The PDK used here is IHP SG13G2 with a modified .lib file: the timing, capacitance and power values were changed, while the .lef, .gds and wire RC files are unchanged. All results below are for the modified .lib, and differ from what the original PDK gives.

File: src/rtl/noc_proc_if_pkg.sv
// Shared definitions for the processor-side NoC interface: TX/RX state
// encodings, header flit field offsets and the header-build helper.
package noc_proc_if_pkg;

    typedef enum logic [1:0] {
        T_IDLE = 2'd0,
        T_LOAD = 2'd1,
        T_REQ  = 2'd2,
        T_REL  = 2'd3
    } tx_state_e;

    typedef enum logic [1:0] {
        R_IDLE = 2'd0,
        R_HOLD = 2'd1,
        R_ACK  = 2'd2
    } rx_state_e;

    // Header flit layout; bits above HDR_W are always zero.
    localparam int HDR_DSTX_LSB = 0;
    localparam int HDR_DSTY_LSB = 4;
    localparam int HDR_LEN_LSB  = 8;
    localparam int HDR_SRCX_LSB = 16;
    localparam int HDR_SRCY_LSB = 20;
    localparam int HDR_W        = 24;

    function automatic logic [HDR_W-1:0] build_hdr(
        input logic [3:0] dstx,
        input logic [3:0] dsty,
        input logic [7:0] len,
        input logic [3:0] srcx,
        input logic [3:0] srcy
    );
        logic [HDR_W-1:0] h;
        h = '0;
        h[HDR_DSTX_LSB +: 4] = dstx;
        h[HDR_DSTY_LSB +: 4] = dsty;
        h[HDR_LEN_LSB  +: 8] = len;
        h[HDR_SRCX_LSB +: 4] = srcx;
        h[HDR_SRCY_LSB +: 4] = srcy;
        return h;
    endfunction

endpackage

File: src/rtl/noc_sync2.sv
// Single-bit two-flop synchronizer with asynchronous active-low reset.
module noc_sync2 (
    input  logic clk_i,
    input  logic rst_ni,
    input  logic d_i,
    output logic q_o
);

    logic meta_q;
    logic sync_q;

    // Two back-to-back flops give the first stage a full cycle to resolve.
    always_ff @(posedge clk_i or negedge rst_ni) begin
        if (!rst_ni) begin
            meta_q <= 1'b0;
            sync_q <= 1'b0;
        end else begin
            meta_q <= d_i;
            sync_q <= meta_q;
        end
    end

    assign q_o = sync_q;

endmodule

File: src/rtl/noc_proc_if.sv
// Processor-side network interface: packetises TX requests into header +
// payload flits over a four-phase req/ack link to the router, and unpacks
// incoming flits into a valid/ready stream flagged with rx_hdr.
// Optional build macro: NOC_IF_SYNC_EN inserts two-flop synchronizers on
// net_ack_i and rx_req_i (router in another clock domain).
module noc_proc_if import noc_proc_if_pkg::*; #(
    parameter int n    = 32,
    parameter int srcx = 0,
    parameter int srcy = 0,
    parameter int maxx = 2,
    parameter int maxy = 2
) (
    input  logic         clk,
    input  logic         rst,
    input  logic         tx_start,
    input  logic [3:0]   tx_dstx,
    input  logic [3:0]   tx_dsty,
    input  logic [7:0]   tx_len,
    output logic         tx_busy,
    output logic         tx_err,
    input  logic [n-1:0] tx_data,
    input  logic         tx_valid,
    output logic         tx_ready,
    output logic [n-1:0] net_data_o,
    output logic         net_req_o,
    input  logic         net_ack_i,
    input  logic [n-1:0] rx_data_i,
    input  logic         rx_req_i,
    output logic         rx_ack_o,
    output logic [n-1:0] rx_data,
    output logic         rx_valid,
    output logic         rx_hdr,
    input  logic         rx_ready
);

    localparam logic [3:0] MAXX4 = 4'(maxx);
    localparam logic [3:0] MAXY4 = 4'(maxy);
    localparam logic [3:0] SRCX4 = 4'(srcx);
    localparam logic [3:0] SRCY4 = 4'(srcy);

    logic ack_s;
    logic req_s;

`ifdef NOC_IF_SYNC_EN
    noc_sync2 u_sync_ack (.clk_i(clk), .rst_ni(rst), .d_i(net_ack_i), .q_o(ack_s));
    noc_sync2 u_sync_req (.clk_i(clk), .rst_ni(rst), .d_i(rx_req_i),  .q_o(req_s));
`else
    assign ack_s = net_ack_i;
    assign req_s = rx_req_i;
`endif

    tx_state_e    tx_state_q, tx_state_d;
    logic [7:0]   tx_cnt_q, tx_cnt_d;
    logic [n-1:0] net_data_q, net_data_d;
    logic         net_req_q, net_req_d;
    logic         tx_err_q, tx_err_d;
    logic         tx_ready_c;
    logic [n-1:0] hdr_flit;
    logic         dst_legal;

    rx_state_e    rx_state_q, rx_state_d;
    logic [7:0]   rx_cnt_q, rx_cnt_d;
    logic [n-1:0] rx_data_q, rx_data_d;
    logic         rx_valid_q, rx_valid_d;
    logic         rx_hdr_q, rx_hdr_d;
    logic         rx_ack_q, rx_ack_d;

    // Header word for the pending start request, zero-extended to flit width.
    always_comb begin
        hdr_flit = '0;
        hdr_flit[HDR_W-1:0] = build_hdr(tx_dstx, tx_dsty, tx_len, SRCX4, SRCY4);
    end

    assign dst_legal = (tx_dstx <= MAXX4) && (tx_dsty <= MAXY4);

    // TX next-state: data is loaded in T_LOAD a cycle before req rises and
    // only changes again once the router has released ack.
    always_comb begin
        tx_state_d = tx_state_q;
        tx_cnt_d   = tx_cnt_q;
        net_data_d = net_data_q;
        net_req_d  = net_req_q;
        tx_err_d   = 1'b0;
        tx_ready_c = 1'b0;
        case (tx_state_q)
            T_IDLE: begin
                if (tx_start) begin
                    if (dst_legal) begin
                        tx_state_d = T_LOAD;
                        net_data_d = hdr_flit;
                        tx_cnt_d   = tx_len;
                    end else begin
                        tx_err_d = 1'b1;
                    end
                end
            end
            T_LOAD: begin
                tx_state_d = T_REQ;
                net_req_d  = 1'b1;
            end
            T_REQ: begin
                if (ack_s) begin
                    tx_state_d = T_REL;
                    net_req_d  = 1'b0;
                end
            end
            T_REL: begin
                if (!ack_s) begin
                    if (tx_cnt_q == 8'd0) begin
                        tx_state_d = T_IDLE;
                    end else if (tx_valid) begin
                        tx_ready_c = 1'b1;
                        net_data_d = tx_data;
                        tx_cnt_d   = tx_cnt_q - 8'd1;
                        tx_state_d = T_LOAD;
                    end
                end
            end
            default: tx_state_d = T_IDLE;
        endcase
    end

    // TX state register; reset abandons any packet in flight.
    always_ff @(posedge clk or negedge rst) begin
        if (!rst) begin
            tx_state_q <= T_IDLE;
            tx_cnt_q   <= 8'd0;
            net_data_q <= '0;
            net_req_q  <= 1'b0;
            tx_err_q   <= 1'b0;
        end else begin
            tx_state_q <= tx_state_d;
            tx_cnt_q   <= tx_cnt_d;
            net_data_q <= net_data_d;
            net_req_q  <= net_req_d;
            tx_err_q   <= tx_err_d;
        end
    end

    // RX next-state: a zero payload counter means the next flit is a header.
    always_comb begin
        rx_state_d = rx_state_q;
        rx_cnt_d   = rx_cnt_q;
        rx_data_d  = rx_data_q;
        rx_valid_d = rx_valid_q;
        rx_hdr_d   = rx_hdr_q;
        rx_ack_d   = rx_ack_q;
        case (rx_state_q)
            R_IDLE: begin
                if (req_s) begin
                    rx_data_d  = rx_data_i;
                    rx_valid_d = 1'b1;
                    rx_hdr_d   = (rx_cnt_q == 8'd0);
                    if (rx_cnt_q == 8'd0) begin
                        rx_cnt_d = rx_data_i[HDR_LEN_LSB +: 8];
                    end else begin
                        rx_cnt_d = rx_cnt_q - 8'd1;
                    end
                    rx_state_d = R_HOLD;
                end
            end
            R_HOLD: begin
                if (rx_ready) begin
                    rx_valid_d = 1'b0;
                    rx_hdr_d   = 1'b0;
                    rx_ack_d   = 1'b1;
                    rx_state_d = R_ACK;
                end
            end
            R_ACK: begin
                if (!req_s) begin
                    rx_ack_d   = 1'b0;
                    rx_state_d = R_IDLE;
                end
            end
            default: rx_state_d = R_IDLE;
        endcase
    end

    // RX state register; reset forces the next received flit to be a header.
    always_ff @(posedge clk or negedge rst) begin
        if (!rst) begin
            rx_state_q <= R_IDLE;
            rx_cnt_q   <= 8'd0;
            rx_data_q  <= '0;
            rx_valid_q <= 1'b0;
            rx_hdr_q   <= 1'b0;
            rx_ack_q   <= 1'b0;
        end else begin
            rx_state_q <= rx_state_d;
            rx_cnt_q   <= rx_cnt_d;
            rx_data_q  <= rx_data_d;
            rx_valid_q <= rx_valid_d;
            rx_hdr_q   <= rx_hdr_d;
            rx_ack_q   <= rx_ack_d;
        end
    end

    assign tx_busy    = (tx_state_q != T_IDLE);
    assign tx_err     = tx_err_q;
    assign tx_ready   = tx_ready_c;
    assign net_data_o = net_data_q;
    assign net_req_o  = net_req_q;
    assign rx_ack_o   = rx_ack_q;
    assign rx_data    = rx_data_q;
    assign rx_valid   = rx_valid_q;
    assign rx_hdr     = rx_hdr_q;

endmodule
File: config.mk
export PLATFORM = ihp-sg13g2
export DESIGN_NAME = noc_proc_if
export DESIGN_NICKNAME = d
export VERILOG_FILES = /design/src/rtl/noc_proc_if_pkg.sv /design/src/rtl/noc_sync2.sv /design/src/rtl/noc_proc_if.sv
export SDC_FILE = /design/constraint.sdc
export NUM_CORES = 1
export LEC_CHECK = 0
export ABC_AREA = 1
export BUFFER_PORTS_ARGS = -buffer_cell sg13g2_buf_2
export CORE_UTILIZATION = 56
export CTS_BUF_LIST = sg13g2_buf_2
export DETAILED_ROUTE_END_ITERATION = 16
export LIB_FILES = /design/modified/sg13g2_stdcell_typ_1p20V_25C.lib
export PLACE_DENSITY = 0.89
export SYNTH_ARGS = -nofsm -noshare
export SYNTH_HDL_FRONTEND = slang
export SYNTH_SLANG_ARGS = --single-unit
export TNS_END_PERCENT = 30
File: constraint.sdc
create_clock -name clk -period 2.7 [get_ports clk]
set_input_delay 0.405 -clock clk [delete_from_list [all_inputs] [get_ports clk]]
set_output_delay 0.405 -clock clk [all_outputs]
set_load 0.005 [all_outputs]
File: ihp-sg13g2_excerpts/config.mk
# From ihp-sg13g2/config.mk (excerpt)
# The design's config.mk overrides what is set with ?=.
export DONT_USE_CELLS += \
sg13g2_lgcp_1 \
sg13g2_sighold \
sg13g2_slgcp_1 \
sg13g2_dfrbp_2
export CORE_MARGIN ?= 17.5
export PLACE_DENSITY ?= 0.65
export MIN_ROUTING_LAYER    ?= Metal2
export MAX_ROUTING_LAYER    ?= Metal5
File: ihp-sg13g2_excerpts/tech.lef
# From ihp-sg13g2/lef/sg13g2_tech.lef (excerpt)
LAYER Metal2
  TYPE ROUTING ;
  DIRECTION VERTICAL ;
  PITCH 0.48 ;
  WIDTH 0.20 ;
END Metal2
LAYER Metal3
  TYPE ROUTING ;
  DIRECTION HORIZONTAL ;
  PITCH 0.42 ;
  WIDTH 0.20 ;
END Metal3
LAYER Metal4
  TYPE ROUTING ;
  DIRECTION VERTICAL ;
  PITCH 0.48 ;
  WIDTH 0.20 ;
END Metal4
LAYER Metal5
  TYPE ROUTING ;
  DIRECTION HORIZONTAL ;
  PITCH 0.42 ;
  WIDTH 0.20 ;
END Metal5
# From ihp-sg13g2/lef/sg13g2_stdcell.lef (excerpt)
SITE CoreSite
  CLASS CORE ;
  SIZE 0.48 BY 3.78 ;
END CoreSite
File: ihp-sg13g2_excerpts/setRC.tcl
# From ihp-sg13g2/setRC.tcl (excerpt)
# kohm/um and pF/um, for estimates until the routed wires are extracted.
set_layer_rc -layer Metal2 -resistance 2.53519E-03 -capacitance 1.69121E-04
set_layer_rc -layer Metal3 -resistance 1.54329E-03 -capacitance 1.82832E-04
set_layer_rc -layer Metal4 -resistance 6.31424E-04 -capacitance 1.66454E-04
set_layer_rc -layer Metal5 -resistance 6.84051E-04 -capacitance 8.57431E-05
set_wire_rc -signal -resistance 2.07259E-03 -capacitance 1.73072E-04
set_wire_rc -clock -resistance 2.48603E-03 -capacitance 1.44812E-04
File: ihp-sg13g2_excerpts/modified/cells.lib
/* modified .lib: these are not the original PDK's values */
/* Excerpt of the modified library that the flow read. It holds, for a selection of cell families,
   the type with the most total area after synthesis (run 1). It also covers part of the worst setup
   path after synthesis (run 1). Some of that path's arcs have their delay table, with only the
   index points near the path's slews and loads. Of an arc's conditions, only those that set its
   delay on the path are kept. The other tables are samples, cut to their first index points. Other
   cells, attributes and tables are omitted. */
/* /design/modified/sg13g2_stdcell_typ_1p20V_25C.lib (modified) */
library (sg13g2_stdcell_typ_1p20V_25C) {
  delay_model : table_lookup;
  capacitive_load_unit (1,pf);
  leakage_power_unit : "1pW";
  time_unit : "1ns";
  voltage_unit : "1V";
  nom_voltage : 1.2;
  power_lut_template (POWER_7x7ds1) {
    variable_1 : input_transition_time;
    variable_2 : total_output_net_capacitance;
  }
  lu_table_template (TIMING_DELAY_7x7ds1) {
    variable_1 : input_net_transition;
    variable_2 : total_output_net_capacitance;
  }
  power_lut_template (passive_POWER_7x1ds1) {
    variable_1 : input_transition_time;
  }
  cell (sg13g2_a21oi_1) {
    area : 9.072;
    cell_leakage_power : 65.2519;
    pin (Y) {
      direction : "output";
      function : "!((A1*A2)+B1)";
      max_capacitance : 0.3;
      timing () {
        related_pin : "A1";
        timing_sense : negative_unate;
        timing_type : combinational;
        cell_rise (TIMING_DELAY_7x7ds1) {
          index_1 ("0.0186, 0.0966, 0.174");
          index_2 ("0.001, 0.0234");
          values ( \
            "0.0680198, 0.259119", \
            "0.105339, 0.306185", \
            "0.125768, 0.345755" \
          );
        }
      }
    }
    pin (A1) {
      direction : "input";
      capacitance : 0.00247141;
    }
    pin (A2) {
      direction : "input";
      capacitance : 0.00250058;
    }
    pin (B1) {
      direction : "input";
      capacitance : 0.0023602;
    }
  }
  cell (sg13g2_and2_1) {
    area : 9.072;
    cell_leakage_power : 52.2918;
    pin (X) {
      direction : "output";
      function : "(A*B)";
      max_capacitance : 0.3;
      timing () {
        related_pin : "A";
        timing_sense : positive_unate;
        timing_type : combinational;
        cell_rise (TIMING_DELAY_7x7ds1) {
          index_1 ("0.0186, 0.0966");
          index_2 ("0.001, 0.0234, 0.039");
          values ( \
            "0.0716013, 0.145889, 0.193088", \
            "0.106366, 0.181705, 0.228822" \
          );
        }
      }
    }
    pin (A) {
      direction : "input";
      capacitance : 0.00277139;
    }
    pin (B) {
      direction : "input";
      capacitance : 0.00276437;
    }
  }
  cell (sg13g2_buf_1) {
    area : 7.2576;
    pin (X) {
      direction : "output";
      function : "A";
      max_capacitance : 0.3;
      timing () {
        related_pin : "A";
        timing_sense : positive_unate;
        timing_type : combinational;
        cell_rise (TIMING_DELAY_7x7ds1) {
          index_1 ("0.0186, 0.0966, 0.174");
          index_2 ("0.0234, 0.039, 0.0648");
          values ( \
            "0.161441, 0.222447, 0.323147", \
            "0.208919, 0.270025, 0.370566", \
            "0.239091, 0.30008, 0.400791" \
          );
        }
      }
    }
    pin (A) {
      direction : "input";
      capacitance : 0.00264817;
    }
  }
  cell (sg13g2_buf_2) {
    area : 9.072;
    cell_leakage_power : 72.618;
    pin (X) {
      direction : "output";
      function : "A";
      max_capacitance : 0.6;
      timing () {
        related_pin : "A";
        timing_sense : positive_unate;
        timing_type : combinational;
        cell_rise (TIMING_DELAY_7x7ds1) {
          index_1 ("0.0186, 0.0966, 0.174");
          index_2 ("0.001, 0.0468");
          values ( \
            "0.0784956, 0.176683", \
            "0.130912, 0.230612", \
            "0.164826, 0.266601" \
          );
        }
      }
    }
    pin (A) {
      direction : "input";
      capacitance : 0.00306453;
    }
  }
  cell (sg13g2_dfrbpq_1) {
    area : 48.9888;
    cell_leakage_power : 239.943;
    pin (Q) {
      direction : "output";
      function : "IQ";
      max_capacitance : 0.3;
      timing () {
        related_pin : "CLK";
        timing_sense : non_unate;
        timing_type : rising_edge;
        cell_rise (TIMING_DELAY_7x7ds1) {
          index_1 ("0.0186, 0.0966, 0.174");
          index_2 ("0.001, 0.0234, 0.039");
          values ( \
            "0.148496, 0.210478, 0.251628", \
            "0.184189, 0.246717, 0.287977", \
            "0.208574, 0.270987, 0.312237" \
          );
        }
      }
    }
    pin (CLK) {
      direction : "input";
      capacitance : 0.00224344;
      internal_power () {
        rise_power (passive_POWER_7x1ds1) {
          index_1 ("0.0186, 0.0966");
          values ( \
            "0.00994212, 0.00959445" \
          );
        }
      }
    }
    pin (D) {
      direction : "input";
      capacitance : 0.00114989;
    }
    pin (RESET_B) {
      direction : "input";
      capacitance : 0.00412019;
    }
    ff (IQ,IQN) {
      clear : "RESET_B'";
      clocked_on : "CLK";
      next_state : "D";
    }
  }
  cell (sg13g2_inv_1) {
    area : 5.4432;
    cell_leakage_power : 30.2415;
    pin (Y) {
      direction : "output";
      function : "!(A)";
      max_capacitance : 0.3;
      timing () {
        related_pin : "A";
        timing_sense : negative_unate;
        timing_type : combinational;
        cell_fall (TIMING_DELAY_7x7ds1) {
          index_1 ("0.0186, 0.0966");
          index_2 ("0.001, 0.0234");
          values ( \
            "0.0226675, 0.0822489", \
            "0.04524, 0.134349" \
          );
        }
      }
    }
    pin (A) {
      direction : "input";
      capacitance : 0.00326889;
    }
  }
  cell (sg13g2_mux2_1) {
    area : 18.144;
    cell_leakage_power : 162.584;
    pin (X) {
      direction : "output";
      function : "(!S*A0)+(S*A1)";
      max_capacitance : 0.3;
      timing () {
        related_pin : "S";
        timing_sense : negative_unate;
        timing_type : combinational;
        when : "(A0 * !A1)";
        cell_fall (TIMING_DELAY_7x7ds1) {
          index_1 ("0.174, 0.3294");
          index_2 ("0.001, 0.0234");
          values ( \
            "0.216458, 0.290251", \
            "0.250636, 0.324535" \
          );
        }
      }
      internal_power () {
        related_pin : "S";
        rise_power (POWER_7x7ds1) {
          index_1 ("0.0186, 0.0966");
          index_2 ("0.001, 0.0234, 0.039");
          values ( \
            "0.00789679, 0.00822791, 0.00825184", \
            "0.00781732, 0.00813166, 0.00818246" \
          );
        }
      }
    }
    pin (A0) {
      direction : "input";
      capacitance : 0.0025303;
    }
    pin (A1) {
      direction : "input";
      capacitance : 0.002625;
    }
    pin (S) {
      direction : "input";
      capacitance : 0.00459578;
    }
  }
  cell (sg13g2_nand2_1) {
    area : 7.2576;
    cell_leakage_power : 53.6221;
    pin (Y) {
      direction : "output";
      function : "!(A*B)";
      max_capacitance : 0.3;
      timing () {
        related_pin : "A";
        timing_sense : negative_unate;
        timing_type : combinational;
        cell_rise (TIMING_DELAY_7x7ds1) {
          index_1 ("0.0186, 0.0966, 0.174");
          index_2 ("0.001, 0.0234");
          values ( \
            "0.0268072, 0.102495", \
            "0.0515726, 0.152825", \
            "0.0639316, 0.192703" \
          );
        }
      }
    }
    pin (A) {
      direction : "input";
      capacitance : 0.00288593;
    }
    pin (B) {
      direction : "input";
      capacitance : 0.00297812;
    }
  }
  cell (sg13g2_nor2_1) {
    area : 7.2576;
    cell_leakage_power : 30.6817;
    pin (Y) {
      direction : "output";
      function : "!(A+B)";
      max_capacitance : 0.3;
      internal_power () {
        related_pin : "B";
        rise_power (POWER_7x7ds1) {
          index_1 ("0.0186, 0.0966, 0.174");
          index_2 ("0.001, 0.0234, 0.039");
          values ( \
            "0.00343525, 0.00407778, 0.00408163", \
            "0.00330696, 0.00368824, 0.00374286", \
            "0.00354394, 0.00365422, 0.0036835" \
          );
        }
      }
    }
    pin (A) {
      direction : "input";
      capacitance : 0.00270621;
    }
    pin (B) {
      direction : "input";
      capacitance : 0.00259796;
    }
  }
  cell (sg13g2_nor3_1) {
    area : 9.072;
    pin (Y) {
      direction : "output";
      function : "!(A+B+C)";
      max_capacitance : 0.3;
      timing () {
        related_pin : "C";
        timing_sense : negative_unate;
        timing_type : combinational;
        cell_rise (TIMING_DELAY_7x7ds1) {
          index_1 ("0.0186, 0.0966");
          index_2 ("0.001, 0.0234");
          values ( \
            "0.0505724, 0.235431", \
            "0.0735338, 0.262494" \
          );
        }
      }
    }
    pin (A) {
      direction : "input";
      capacitance : 0.00267977;
    }
    pin (B) {
      direction : "input";
      capacitance : 0.00268981;
    }
    pin (C) {
      direction : "input";
      capacitance : 0.0025799;
    }
  }
  cell (sg13g2_o21ai_1) {
    area : 9.072;
    cell_leakage_power : 67.1192;
    pin (Y) {
      direction : "output";
      function : "!((A1+A2)*B1)";
      max_capacitance : 0.3;
      timing () {
        related_pin : "A1";
        timing_sense : negative_unate;
        timing_type : combinational;
        cell_rise (TIMING_DELAY_7x7ds1) {
          index_1 ("0.0186, 0.0966");
          index_2 ("0.001, 0.0234");
          values ( \
            "0.0969202, 0.324259", \
            "0.138255, 0.371246" \
          );
        }
      }
    }
    pin (A1) {
      direction : "input";
      capacitance : 0.00343898;
    }
    pin (A2) {
      direction : "input";
      capacitance : 0.00340741;
    }
    pin (B1) {
      direction : "input";
      capacitance : 0.00327382;
    }
  }
  cell (sg13g2_xnor2_1) {
    area : 14.5152;
    cell_leakage_power : 97.3835;
    pin (Y) {
      direction : "output";
      function : "!(A^B)";
      max_capacitance : 0.3;
      timing () {
        related_pin : "A";
        timing_sense : non_unate;
        timing_type : combinational;
        cell_rise (TIMING_DELAY_7x7ds1) {
          index_1 ("0.0186, 0.0966");
          index_2 ("0.001, 0.0234, 0.039");
          values ( \
            "0.0772425, 0.264709, 0.392413", \
            "0.116352, 0.310388, 0.438608" \
          );
        }
      }
    }
    pin (A) {
      direction : "input";
      capacitance : 0.00674615;
    }
    pin (B) {
      direction : "input";
      capacitance : 0.00610597;
    }
  }
}
# results with the modified .lib
-- Cells and area after synthesis (run 1), for the excerpt's cell types
- instances and area (cell ; count ; area (sq um)):
    dfrbpq_1 ; 89 ; 4360.0
    nor2_1 ; 123 ; 892.7
    mux2_1 ; 27 ; 489.9
    nand2_1 ; 36 ; 261.3
    inv_1 ; 45 ; 244.9
    a21oi_1 ; 26 ; 235.9
    o21ai_1 ; 15 ; 136.1
    nor3_1 ; 12 ; 108.9
    buf_2 ; 8 ; 72.6
    buf_1 ; 8 ; 58.1
    and2_1 ; 2 ; 18.1
    xnor2_1 ; 1 ; 14.5
    types not in the excerpt (14) ; 73 ; 732.9
    all cells ; 465 ; 7625.8

-- Worst setup path after synthesis (run 1), arc by arc
Ideal clock, no wire load.
- path kind: input to register
- arrival at the input port: 0.4050 ns
- arcs (cell ; pins ; edge in and out ; input transition (ns) ; fanout ; load (pF) ; cell delay (ns)):
    inv_1 ; A -> Y ; rise -> fall ; 0.0000 ; 2 ; 0.0054 ; 0.0276
    nor3_1 ; C -> Y ; fall -> rise ; 0.0224 ; 1 ; 0.0031 ; 0.0692
    buf_2 ; A -> X ; rise -> rise ; 0.0742 ; 10 ; 0.0325 ; 0.1842
    buf_1 ; A -> X ; rise -> rise ; 0.1082 ; 10 ; 0.0464 ; 0.3033
    mux2_1 ; S -> X ; rise -> fall ; 0.2752 ; 1 ; 0.0012 ; 0.2392
- arrival time: 1.2285 ns
- required time: 2.5834 ns
- path slack: 1.3549 ns

# results with the modified .lib
==> run_results.csv, run 1 <==
group,metric,value,unit
timing,max_freq,514,MHz
global_routing,antenna_found_initial,0,
finish,fin_cells,672,
timing,min_period,1.94,ns
min_path,hp-start,"tx_start",
clock_tree,postCtsSetupRepairBufs,0,
yosys,syn_inst,465,
finish,final_nets,754,
yosys,synth-compound-area-share,5.16,%
clock_tree,cts.sinks,89,
yosys,synthSimpleGateAreaFrac,25.2,%
yosys,ys_seq_area_share,57.2,%
yosys,netlist.area_leader.share,57.2,%
finish,areaGrowthSynthToFinish,23.4,%
die,core,13200,um2
clock_tree,cts_resized,0,
global_routing,gr-total-overflow,0,
pwr,p_per_area,549,nW/um2
clock_tree,worstSkewPairLatency,0.51,ns
yosys,synthMuxAreaShare,6.42,%
route,antenna_left,0,
timing,setup_viol,0,
worst_setup_path,r2r_start,"tx_cnt_q[0]$_DFFE_PN0P_",
timing,fin_worst_skew,0.0229,ns
route,dr_total_vias,3658,
status,status,"finished with violations",
yosys,netlist_area,7630,um2
placed_design,place_congestion,0.582,
timing,final-hold-violation-count,0,
finish,final_common_cell,"buf_2",
yosys,synth_comb_area_leader,"simple AND/OR/NAND/NOR gates",
yosys,avgSynthCellArea,16.4,um2
clock_tree,cts.clk_slew.worst_paths,0.11,ns
die,start_util,57.9,%
timing,final.setup.tns,0,ns
clock_tree,cts_tree,"built",
placed_design,dp_hpwl,13500,um
yosys,synth_nets,552,
worst_setup_path,r2r-end,"tx_cnt_q[2]$_DFFE_PN0P_",
timing,drv_fanout,1,
yosys,ys_seq_elements,89,
finish,nFillCells,639,
worst_setup_path,end_kind,"output pin",
die,ios,158,
route,remaining_drc_errors,0,
placed_design,place.port_buffers,157,
min_path,min-delay-path-class,"in2reg",
timing,maxSlewViolCount,0,
pwr,p_leak,137,nW
placed_design,dp.cells,648,
yosys,synth_flop_cell,"dfrbpq_1",
worst_setup_path,critPathRequiredTime,2.30,ns
worst_setup_path,critPathArrivalTime,1.54,ns
worst_setup_path,critPathLaunch,"tx_cnt_q[0]$_DFFE_PN0P_",
job,drv_cap,0,
route,drtIter0Drc,239,
worst_setup_path,cpPeakStageDelay,0.23,ns
worst_setup_path,path_cells,"nor2_2 > nand2_1 > nor3_1 > nand2_1 > nor3_1 > nor2_1 > buf_2",
finish,mostFrequentLayoutCells,"buf_2 (181), nor2_1 (123), dfrbpq_1 (89)",
worst_setup_path,reg2reg_depth,9,
die,std_cell_rows,30,
clock_tree,holdBufCountCts,0,
timing,post-route-period-util,72.0,%
finish,drive_above_1_share,28.0,%
yosys,synth_xor_area_share,0.381,%
die,die_area,23000,um2
global_routing,grt_start_max_net_pins,17,
die,die-height,152,um
die,tap_cells,0,
worst_setup_path,r2r_setup_slack,0.85,ns
global_routing,grt_first_pass_wirelength,26000,um
route,drt_first_pass_iters,4,
yosys,synthTopCellsByArea,"dfrbpq_1 (57%), nor2_1 (12%), mux2_1 (6.4%), nor2b_1 (5.9%), nand2_1 (3.4%)",
worst_setup_path,setup.worst_path.start_class,"flip-flop",
pwr,worst_ir_drop_vdd,6.22,mV
timing,tightest_slew,0.378,ns
timing,rsz0062_at_grt,"no",
worst_setup_path,crit_fanout,4,
die,die_x,152,um
clock_tree,cts_made_buffers,17,
yosys,synth.distinct_cells,26,
worst_setup_path,worst_setup_path_endpoint,"tx_ready",
timing,slew_headroom,84.9,%
route,wl_per_cell,24.6,um
yosys,ys.warnings.count,1,
clock_tree,clk_path_buf_depth,2,
status,violations,"fanout limit",
clock_tree,htree_levels,4,
worst_setup_path,critPathKind,"reg2out",
clock_tree,cts_root_buffer,"buf_2",
route,viasPerCell,5.44,
global_routing,grt_usage,9.89,%
finish,antennaDiodeCount,0,
worst_setup_path,critPathSlowestCell,"dfrbpq_1",
global_routing,grt_pass1_vias,3848,
yosys,yosys.area.top_type,"dfrbpq_1",
route,totalWireLength,16500,um
Yosys cell counts (all sizes together) (2+ instances only):
cell,n
nand2b,3
and2,2
nor3,13
mux2,27
buf,18
o21ai,15
nand3,5
a22oi,2
nor4,3
a21oi,26
dfrbpq,89
inv,46
nor2b,51
nor2,125
nand2,37
critical path, delay by kind of cell (launching register included):
| kind | cells | cell delay [ns] |
|---|---|---|
| buffers and inverters | 1 | 0.12 |
| AND/OR/NAND/NOR | 6 | 0.67 |
| flip-flops | 1 | 0.23 |
worst min path at each step:
stage | endpoint | slack, ns | cells after the start
3_3_place_gp | net_data_o[14]$_DFFE_PN0P_ | 0.27 | 2
4_1_cts | tx_err$_DFF_PN0_ | 0.05 | 3
5_1_grt | tx_err$_DFF_PN0_ | 0.0004 | 3
2_1_floorplan | tx_cnt_q[2]$_DFFE_PN0P_ | 0.26 | 2
6_report | tx_err$_DFF_PN0_ | 0.08 | 3
3_5_place_dp | tx_cnt_q[2]$_DFFE_PN0P_ | 0.28 | 2
logic make-up after synthesis:
logic type | Yosys count
XOR/XNOR | 2
flip-flops | 89
buffers and inverters | 64
multiplexers | 27
AO/OA/AOI/OAI | 43
AND/OR/NAND/NOR | 240
per-layer routing:
| layer | GRT usage, % | wire, um | up-vias |
|---|---|---|---|
| Metal5 | 0 | 12 | - |
| Metal4 | 0.177 | 437 | 3 |
| Metal2 | 24.8 | 8590 | 1633 |
| Metal1 | - | - | 1939 |
| Metal3 | 15.7 | 7500 | 83 |
report_power, final:
group | internal [W] | switching [W]
Sequential | 0.00240 | 0.000241
Clock | 0.000212 | 0.000258
Combinational | 0.00115 | 0.000907
Total | 0.00376 | 0.00141
through the flow:
stage	util, %	total power (W)	setup slack (ns)	hold slack [ns]	instance area (um2)
after floorplan	-	0.00391	1.35	0.264	7630
after global placement	69.8	0.00462	0.849	0.274	9190
after detailed placement	69.8	0.00473	0.772	0.275	9190
after CTS	71.4	0.00519	0.713	0.0527	9410
after global routing	71.4	0.00550	0.490	0.000371	9410
final	71.4	0.00516	0.756	0.0824	9410
state kept, by name, indices dropped and copies added (netlist names):
name and cells:
net_data_o 32, net_req_o 1, rx_ack_o 1, rx_cnt_q 8, rx_data 32, rx_hdr 1, rx_state_q 2, rx_valid 1
tx_cnt_q 8, tx_err 1, tx_state_q 2
layout make-up:
cell class / instances / area [um2] / area share [%]
sequential: 89 / 4360 / 46.3
clock buffer: 24 / 218 / 2.31
timing repair buffer: 201 / 1740 / 18.5
multi-input combinational: 312 / 2840 / 30.1
inverter: 46 / 252 / 2.68
Power figures use the tool's default switching activity.
==> run 2, diff against run 1 <==
--- a/config.mk
+++ b/config.mk
@@ -7,11 +7,11 @@
 export LEC_CHECK = 0
 export ABC_AREA = 1
 export BUFFER_PORTS_ARGS = -buffer_cell sg13g2_buf_2
-export CORE_UTILIZATION = 56
+export CORE_UTILIZATION = 52
 export CTS_BUF_LIST = sg13g2_buf_2
 export DETAILED_ROUTE_END_ITERATION = 16
 export LIB_FILES = /design/modified/sg13g2_stdcell_typ_1p20V_25C.lib
-export PLACE_DENSITY = 0.89
+export PLACE_DENSITY = 0.83
 export SYNTH_ARGS = -nofsm -noshare
 export SYNTH_HDL_FRONTEND = slang
 export SYNTH_SLANG_ARGS = --single-unit
==> constraint.sdc (replaced) <==
create_clock -name clk -period 1.9 [get_ports clk]
set_input_delay 0.285 -clock clk [delete_from_list [all_inputs] [get_ports clk]]
set_output_delay 0.285 -clock clk [all_outputs]
set_load 0.005 [all_outputs]
# results with the modified .lib
==> run_results.csv, run 2 (synthesis gave the netlist of run 1 again) <==
group,metric,value,unit
timing,post-route-period-util,88.6,%
worst_setup_path,worst-path-buf-inv,1,
worst_setup_path,critPathSlowestCell,"dfrbpq_2",
finish,final_common_cell,"buf_2",
die,core,14100,um2
pwr,combinationalPowerShare,41.9,%
timing,min_period,1.68,ns
placed_design,dp_hpwl,13700,um
pwr,swShare,27.3,%
worst_setup_path,reg2reg_depth,13,
die,ios,158,
pwr,worst_ir_drop_vdd,12.4,mV
finish,antennaDiodeCount,0,
clock_tree,cts.clk_slew.worst_paths,0.11,ns
clock_tree,cts_root_buffer,"buf_2",
clock_tree,cts.sinks,89,
timing,maxSlewViolCount,0,
timing,fin_worst_skew,0.0223,ns
global_routing,grt_start_max_net_pins,17,
placed_design,placed_cell_area,9250,um2
timing,slew_headroom,88.6,%
finish,mostFrequentLayoutCells,"buf_2 (185), nor2_1 (123), dfrbpq_1 (88)",
route,drt_first_pass_iters,4,
timing,final.setup.tns,0,ns
pwr,power.internal,0.00553,W
pwr,p_per_area,734,nW/um2
min_path,min-delay-path-class,"in2reg",
global_routing,grt_pass1_vias,3942,
status,status,"finished with violations",
route,remaining_drc_errors,0,
clock_tree,worstSkewPairLatency,0.51,ns
worst_setup_path,end_kind,"output pin",
finish,drive_above_1_share,27.9,%
clock_tree,cts_made_buffers,17,
route,wl_per_cell,25.2,um
placed_design,place_congestion,0.588,
die,std_cell_rows,31,
clock_tree,clk_path_buf_depth,2,
timing,tightest_slew,0.286,ns
job,drv_cap,0,
timing,drv_fanout,1,
clock_tree,htree_levels,4,
global_routing,grt_usage,9.79,%
timing,final-hold-violation-count,0,
route,totalWireLength,18300,um
pwr,clkPwrFrac,8.7,%
pwr,p_switching,0.00208,W
die,die_area,24400,um2
global_routing,antenna_found_initial,0,
die,start_util,54.0,%
timing,setup_viol,0,
pwr,p_seq_share,49.4,%
die,die_x,156,um
route,antenna_left,0,
clock_tree,cts_tree,"built",
worst_setup_path,cpPeakStageDelay,0.23,ns
status,violations,"fanout limit",
pwr,p_leak,148,nW
worst_setup_path,cp.depth,7,
worst_setup_path,setup.worst_path.start_class,"flip-flop",
worst_setup_path,critPathArrivalTime,1.40,ns
finish,areaGrowthSynthToFinish,35.9,%
global_routing,gr-total-overflow,0,
worst_setup_path,critPathKind,"reg2out",
route,viasPerCell,5.46,
die,tap_cells,0,
min_path,holdPathStages,4,
finish,final_area,10400,um2
route,drtIter0Drc,296,
timing,max_freq,594,MHz
die,die-height,156,um
timing,rsz0062_at_grt,"no",
route,dr_total_vias,3957,
worst_setup_path,cp_top_family,"simple AND/OR/NAND/NOR gates",
worst_setup_path,path_cells,"nor2_2 > nand2_2 > nor3_2 > nand2_2 > nor3_2 > nor2_1 > buf_2",
worst_setup_path,crit_fanout,4,
placed_design,place.port_buffers,157,
finish,final_nets,807,
global_routing,grt_first_pass_wirelength,26800,um
worst_setup_path,critPathRequiredTime,1.62,ns
-- run 2: cell types whose count changed in the layout (fill, tap and decap cells not counted), sizes merged --
cell,delta
buf,+3
dlygate4sd3,+50
-- run 2: power by group through the flow --
| stage | clock (W) | combinational, W | sequential (W) |
|---|---|---|---|
| after floorplan | 0 | 0.00183 | 0.00373 |
| after global placement | 0 | 0.00290 | 0.00377 |
| after detailed placement | 0 | 0.00302 | 0.00381 |
| after CTS | 0.000689 | 0.00308 | 0.00375 |
| after global routing | 0.000756 | 0.00351 | 0.00382 |
| final | 0.000665 | 0.00318 | 0.00376 |
-- run 2: timing repair --
action,4_1_cts,5_1_grt
setup buffers,0,3
pin swaps,0,1
gates resized for setup,1,6
setup endpoints to repair,1,1
hold endpoints to repair,34,17
hold buffers,33,17
-- run 2: cell type report --
cell class | instances | area, um2
Clock buffer | 24 | 218
Sequential cell | 89 | 4360
Multi-Input combinational cell | 312 | 2860
Inverter | 46 | 252
Fill cell | 628 | 3760
Timing Repair Buffer | 254 | 2670
-- run 2: path summary, 6_finish.rpt --
path	start	slack, ns	end
max	tx_cnt_q[0]$_DFFE_PN0P_	0.22	tx_ready
min	tx_data[28]	0.06	net_data_o[28]$_DFFE_PN0P_
max reg2reg	tx_state_q[0]$_DFFE_PN0P_	0.24	net_data_o[24]$_DFFE_PN0P_
min reg2reg	net_data_o[28]$_DFFE_PN0P_	0.30	net_data_o[28]$_DFFE_PN0P_
max in group asynchronous	rst	0.70	rx_cnt_q[6]$_DFFE_PN0P_
min in group asynchronous	rst	0.55	net_data_o[7]$_DFFE_PN0P_
-- run 2: layer usage --
layer | GRT usage, % | wire [um] | vias to the layer above
Metal1 | - | - | 2047
Metal2 | 24.7 | 9630 | 1758
Metal3 | 15.3 | 7770 | 145
Metal4 | 0.225 | 823 | 7
Metal5 | 0 | 56 | -
-- run 2: worst reg2reg max path: stages, from the launching register on --
cell      delay, ns
dfrbpq_1       0.23
inv_2          0.07
nor2_2         0.06
buf_8          0.12
inv_1          0.09
nor2_1         0.07
nor2_1         0.06
inv_1          0.05
nor3_2         0.12
nor2b_2        0.19
buf_8          0.16
buf_1          0.22
nor2_1         0.08
nor2_1         0.06
-- run 2: metrics by stage --
stage               hold WS (ns)  setup WS, ns  total power (W)  instances  util, %
detailed placement         0.276         0.292          0.00683        648     65.5
global placement           0.274         0.363          0.00666        648     65.5
floorplan                  0.264         0.675          0.00556        465        -
global route           0.0000621        0.0163          0.00809        725     73.4
finish                    0.0567         0.216          0.00761        725     73.4
CTS                      0.00232        0.0468          0.00752        705     70.9
==> run 3, diff against run 2 <==
--- a/config.mk
+++ b/config.mk
@@ -7,11 +7,11 @@
 export LEC_CHECK = 0
 export ABC_AREA = 1
 export BUFFER_PORTS_ARGS = -buffer_cell sg13g2_buf_2
-export CORE_UTILIZATION = 52
+export CORE_UTILIZATION = 56
 export CTS_BUF_LIST = sg13g2_buf_2
 export DETAILED_ROUTE_END_ITERATION = 16
 export LIB_FILES = /design/modified/sg13g2_stdcell_typ_1p20V_25C.lib
-export PLACE_DENSITY = 0.83
+export PLACE_DENSITY = 0.89
 export SYNTH_ARGS = -nofsm -noshare
 export SYNTH_HDL_FRONTEND = slang
 export SYNTH_SLANG_ARGS = --single-unit
==> constraint.sdc (replaced) <==
create_clock -name clk -period 2.1 [get_ports clk]
set_input_delay 0.315 -clock clk [delete_from_list [all_inputs] [get_ports clk]]
set_output_delay 0.315 -clock clk [all_outputs]
set_load 0.005 [all_outputs]
# results with the modified .lib
==> run_results.csv, run 3 (synthesis gave the netlist of run 1 again) <==
group,metric,value,unit
route,totalWireLength,18600,um
timing,whs,0.0707,ns
clock_tree,postCtsSetupRepairBufs,0,
global_routing,gr-total-overflow,0,
route,wl_per_cell,26.1,um
die,die_area,23000,um2
global_routing,grt_first_pass_wirelength,26100,um
min_path,hp-start,"tx_data[22]",
route,drtIter0Drc,323,
die,std_cell_rows,30,
die,start_util,57.9,%
worst_setup_path,end_kind,"output pin",
placed_design,pre_cts_ws,0.345,ns
timing,tightest_slew,0.385,ns
worst_setup_path,crit_fanout,7,
timing,slew_headroom,84.6,%
pwr,p_per_area,672,nW/um2
timing,drv_fanout,1,
clock_tree,cts_made_buffers,17,
placed_design,placed_cell_area,9250,um2
worst_setup_path,critPathArrivalTime,1.50,ns
die,die-height,152,um
worst_setup_path,setup.worst_path.start_class,"flip-flop",
finish,drive_above_1_share,27.5,%
die,die_x,152,um
route,wl_metal4,626,um
timing,maxSlewViolCount,0,
clock_tree,worstSkewPairLatency,0.52,ns
global_routing,grt_start_max_net_pins,17,
die,ios,158,
timing,rsz0062_at_grt,"no",
worst_setup_path,reg2reg_depth,9,
pwr,worst_ir_drop_vdd,8.18,mV
global_routing,grt_pass1_vias,3844,
finish,areaGrowthSynthToFinish,32.3,%
finish,mostFrequentLayoutCells,"buf_2 (184), nor2_1 (123), dfrbpq_1 (89)",
finish,final_util,76.6,%
route,antenna_left,0,
timing,setup_viol,0,
placed_design,place.port_buffers,157,
timing,final.setup.tns,0,ns
finish,nFillCells,549,
finish,antennaDiodeCount,0,
clock_tree,cts_root_buffer,"buf_2",
worst_setup_path,worst-path-buf-inv,3,
timing,post-route-period-util,86.3,%
route,metal3_length,7730,um
worst_setup_path,critPathRequiredTime,1.78,ns
min_path,holdPathStages,4,
worst_setup_path,r2r_setup_slack,0.36,ns
die,tap_cells,0,
pwr,p_leak,126,nW
finish,final_common_cell,"buf_2",
route,viasPerCell,5.49,
route,top_layer_used,"Metal4",
placed_design,place_congestion,0.589,
clock_tree,cts.clk_slew.worst_paths,0.10,ns
timing,min_period,1.81,ns
route,drt_first_pass_iters,4,
status,violations,"fanout limit",
timing,fin_ws,0.288,ns
min_path,whs_endpoint,"net_data_o[22]$_DFFE_PN0P_",
timing,max_freq,552,MHz
route,remaining_drc_errors,0,
job,drv_cap,0,
worst_setup_path,r2r_start,"tx_cnt_q[1]$_DFFE_PN0P_",
min_path,min-delay-path-class,"in2reg",
worst_setup_path,r2r-end,"net_data_o[30]$_DFFE_PN0P_",
worst_setup_path,critPathKind,"reg2out",
clock_tree,cts.sinks,89,
worst_setup_path,path_cells,"inv_2 > nor2_2 > buf_1 > nand3_1 > nor2_1 > buf_2",
timing,fin_worst_skew,0.0246,ns
worst_setup_path,critPathSlowestCell,"dfrbpq_1",
global_routing,antenna_found_initial,0,
finish,final_nets,792,
worst_setup_path,cp_top_family,"buffers and inverters",
status,status,"finished with violations",
die,core,13200,um2
clock_tree,cts_tree,"built",
route,dr_total_vias,3899,
global_routing,grt_usage,9.88,%
finish,final_area,10100,um2
worst_setup_path,cpPeakStageDelay,0.23,ns
clock_tree,htree_levels,4,
timing,final-hold-violation-count,0,
clock_tree,clk_path_buf_depth,2,
route,wirelength_metal2,10200,um
placed_design,dp_hpwl,13600,um
## run 3: cell type report
class | instances | area [um2] | share of cell area (%)
timing repair buffer | 239 | 2420 | 24.0
inverter | 46 | 252 | 2.50
sequential | 89 | 4360 | 43.2
multi-input combinational | 312 | 2840 | 28.2
clock buffer | 24 | 218 | 2.16
## run 3: how the worst max path moves through the flow
stage                                   start                        end  slack, ns  cells past startpoint
CTS                   tx_cnt_q[1]$_DFFE_PN0P_                   tx_ready       0.20                      7
detailed placement                 tx_dsty[3]  net_data_o[6]$_DFFE_PN0P_       0.35                     11
global route          tx_cnt_q[1]$_DFFE_PN0P_                   tx_ready       0.09                      7
global placement                   tx_dstx[3]  net_data_o[7]$_DFFE_PN0P_       0.43                     11
floorplan                            rx_req_i    rx_data[12]$_DFFE_PN0P_       0.84                      5
finish              tx_state_q[0]$_DFFE_PN0P_                   tx_ready       0.29                      6
## run 3: per-stage QoR
step | total power [W] | cells
floorplan | 0.00503 | 465
global placement | 0.00597 | 648
detailed placement | 0.00611 | 648
CTS | 0.00669 | 673
global route | 0.00722 | 710
finish | 0.00678 | 710
## run 3: power breakdown
group / internal (W) / total (W) / switching, W
sequential: 0.00308 / 0.00342 / 0.000335
clock: 0.000273 / 0.000611 / 0.000338
combinational: 0.00154 / 0.00276 / 0.00122
## run 3: per-layer routing
layer | track usage (%) | vias to the layer above
Metal1 | - | 2015
Metal4 | 0 | 0
Metal3 | 15.1 | 103
Metal5 | 0 | -
Metal2 | 25.7 | 1781
## run 3: what timing repair did
| item | in CTS | in global routing |
|---|---|---|
| resized for setup | 0 | 1 |
| hold buffers | 1 | 37 |
| hold endpoints to repair | 1 | 39 |
| endpoints found under the setup margin | 0 | 1 |
## run 3: worst register-to-register path, stage by stage, from the launching register on
cell and delay [ns]:
dfrbpq_1 0.22, nor2_2 0.09, nand3_1 0.27, nor4_2 0.18, nand3_1 0.15, nand2_2 0.12
buf_1 0.19, buf_1 0.26, nor2b_1 0.08, nor2_1 0.06
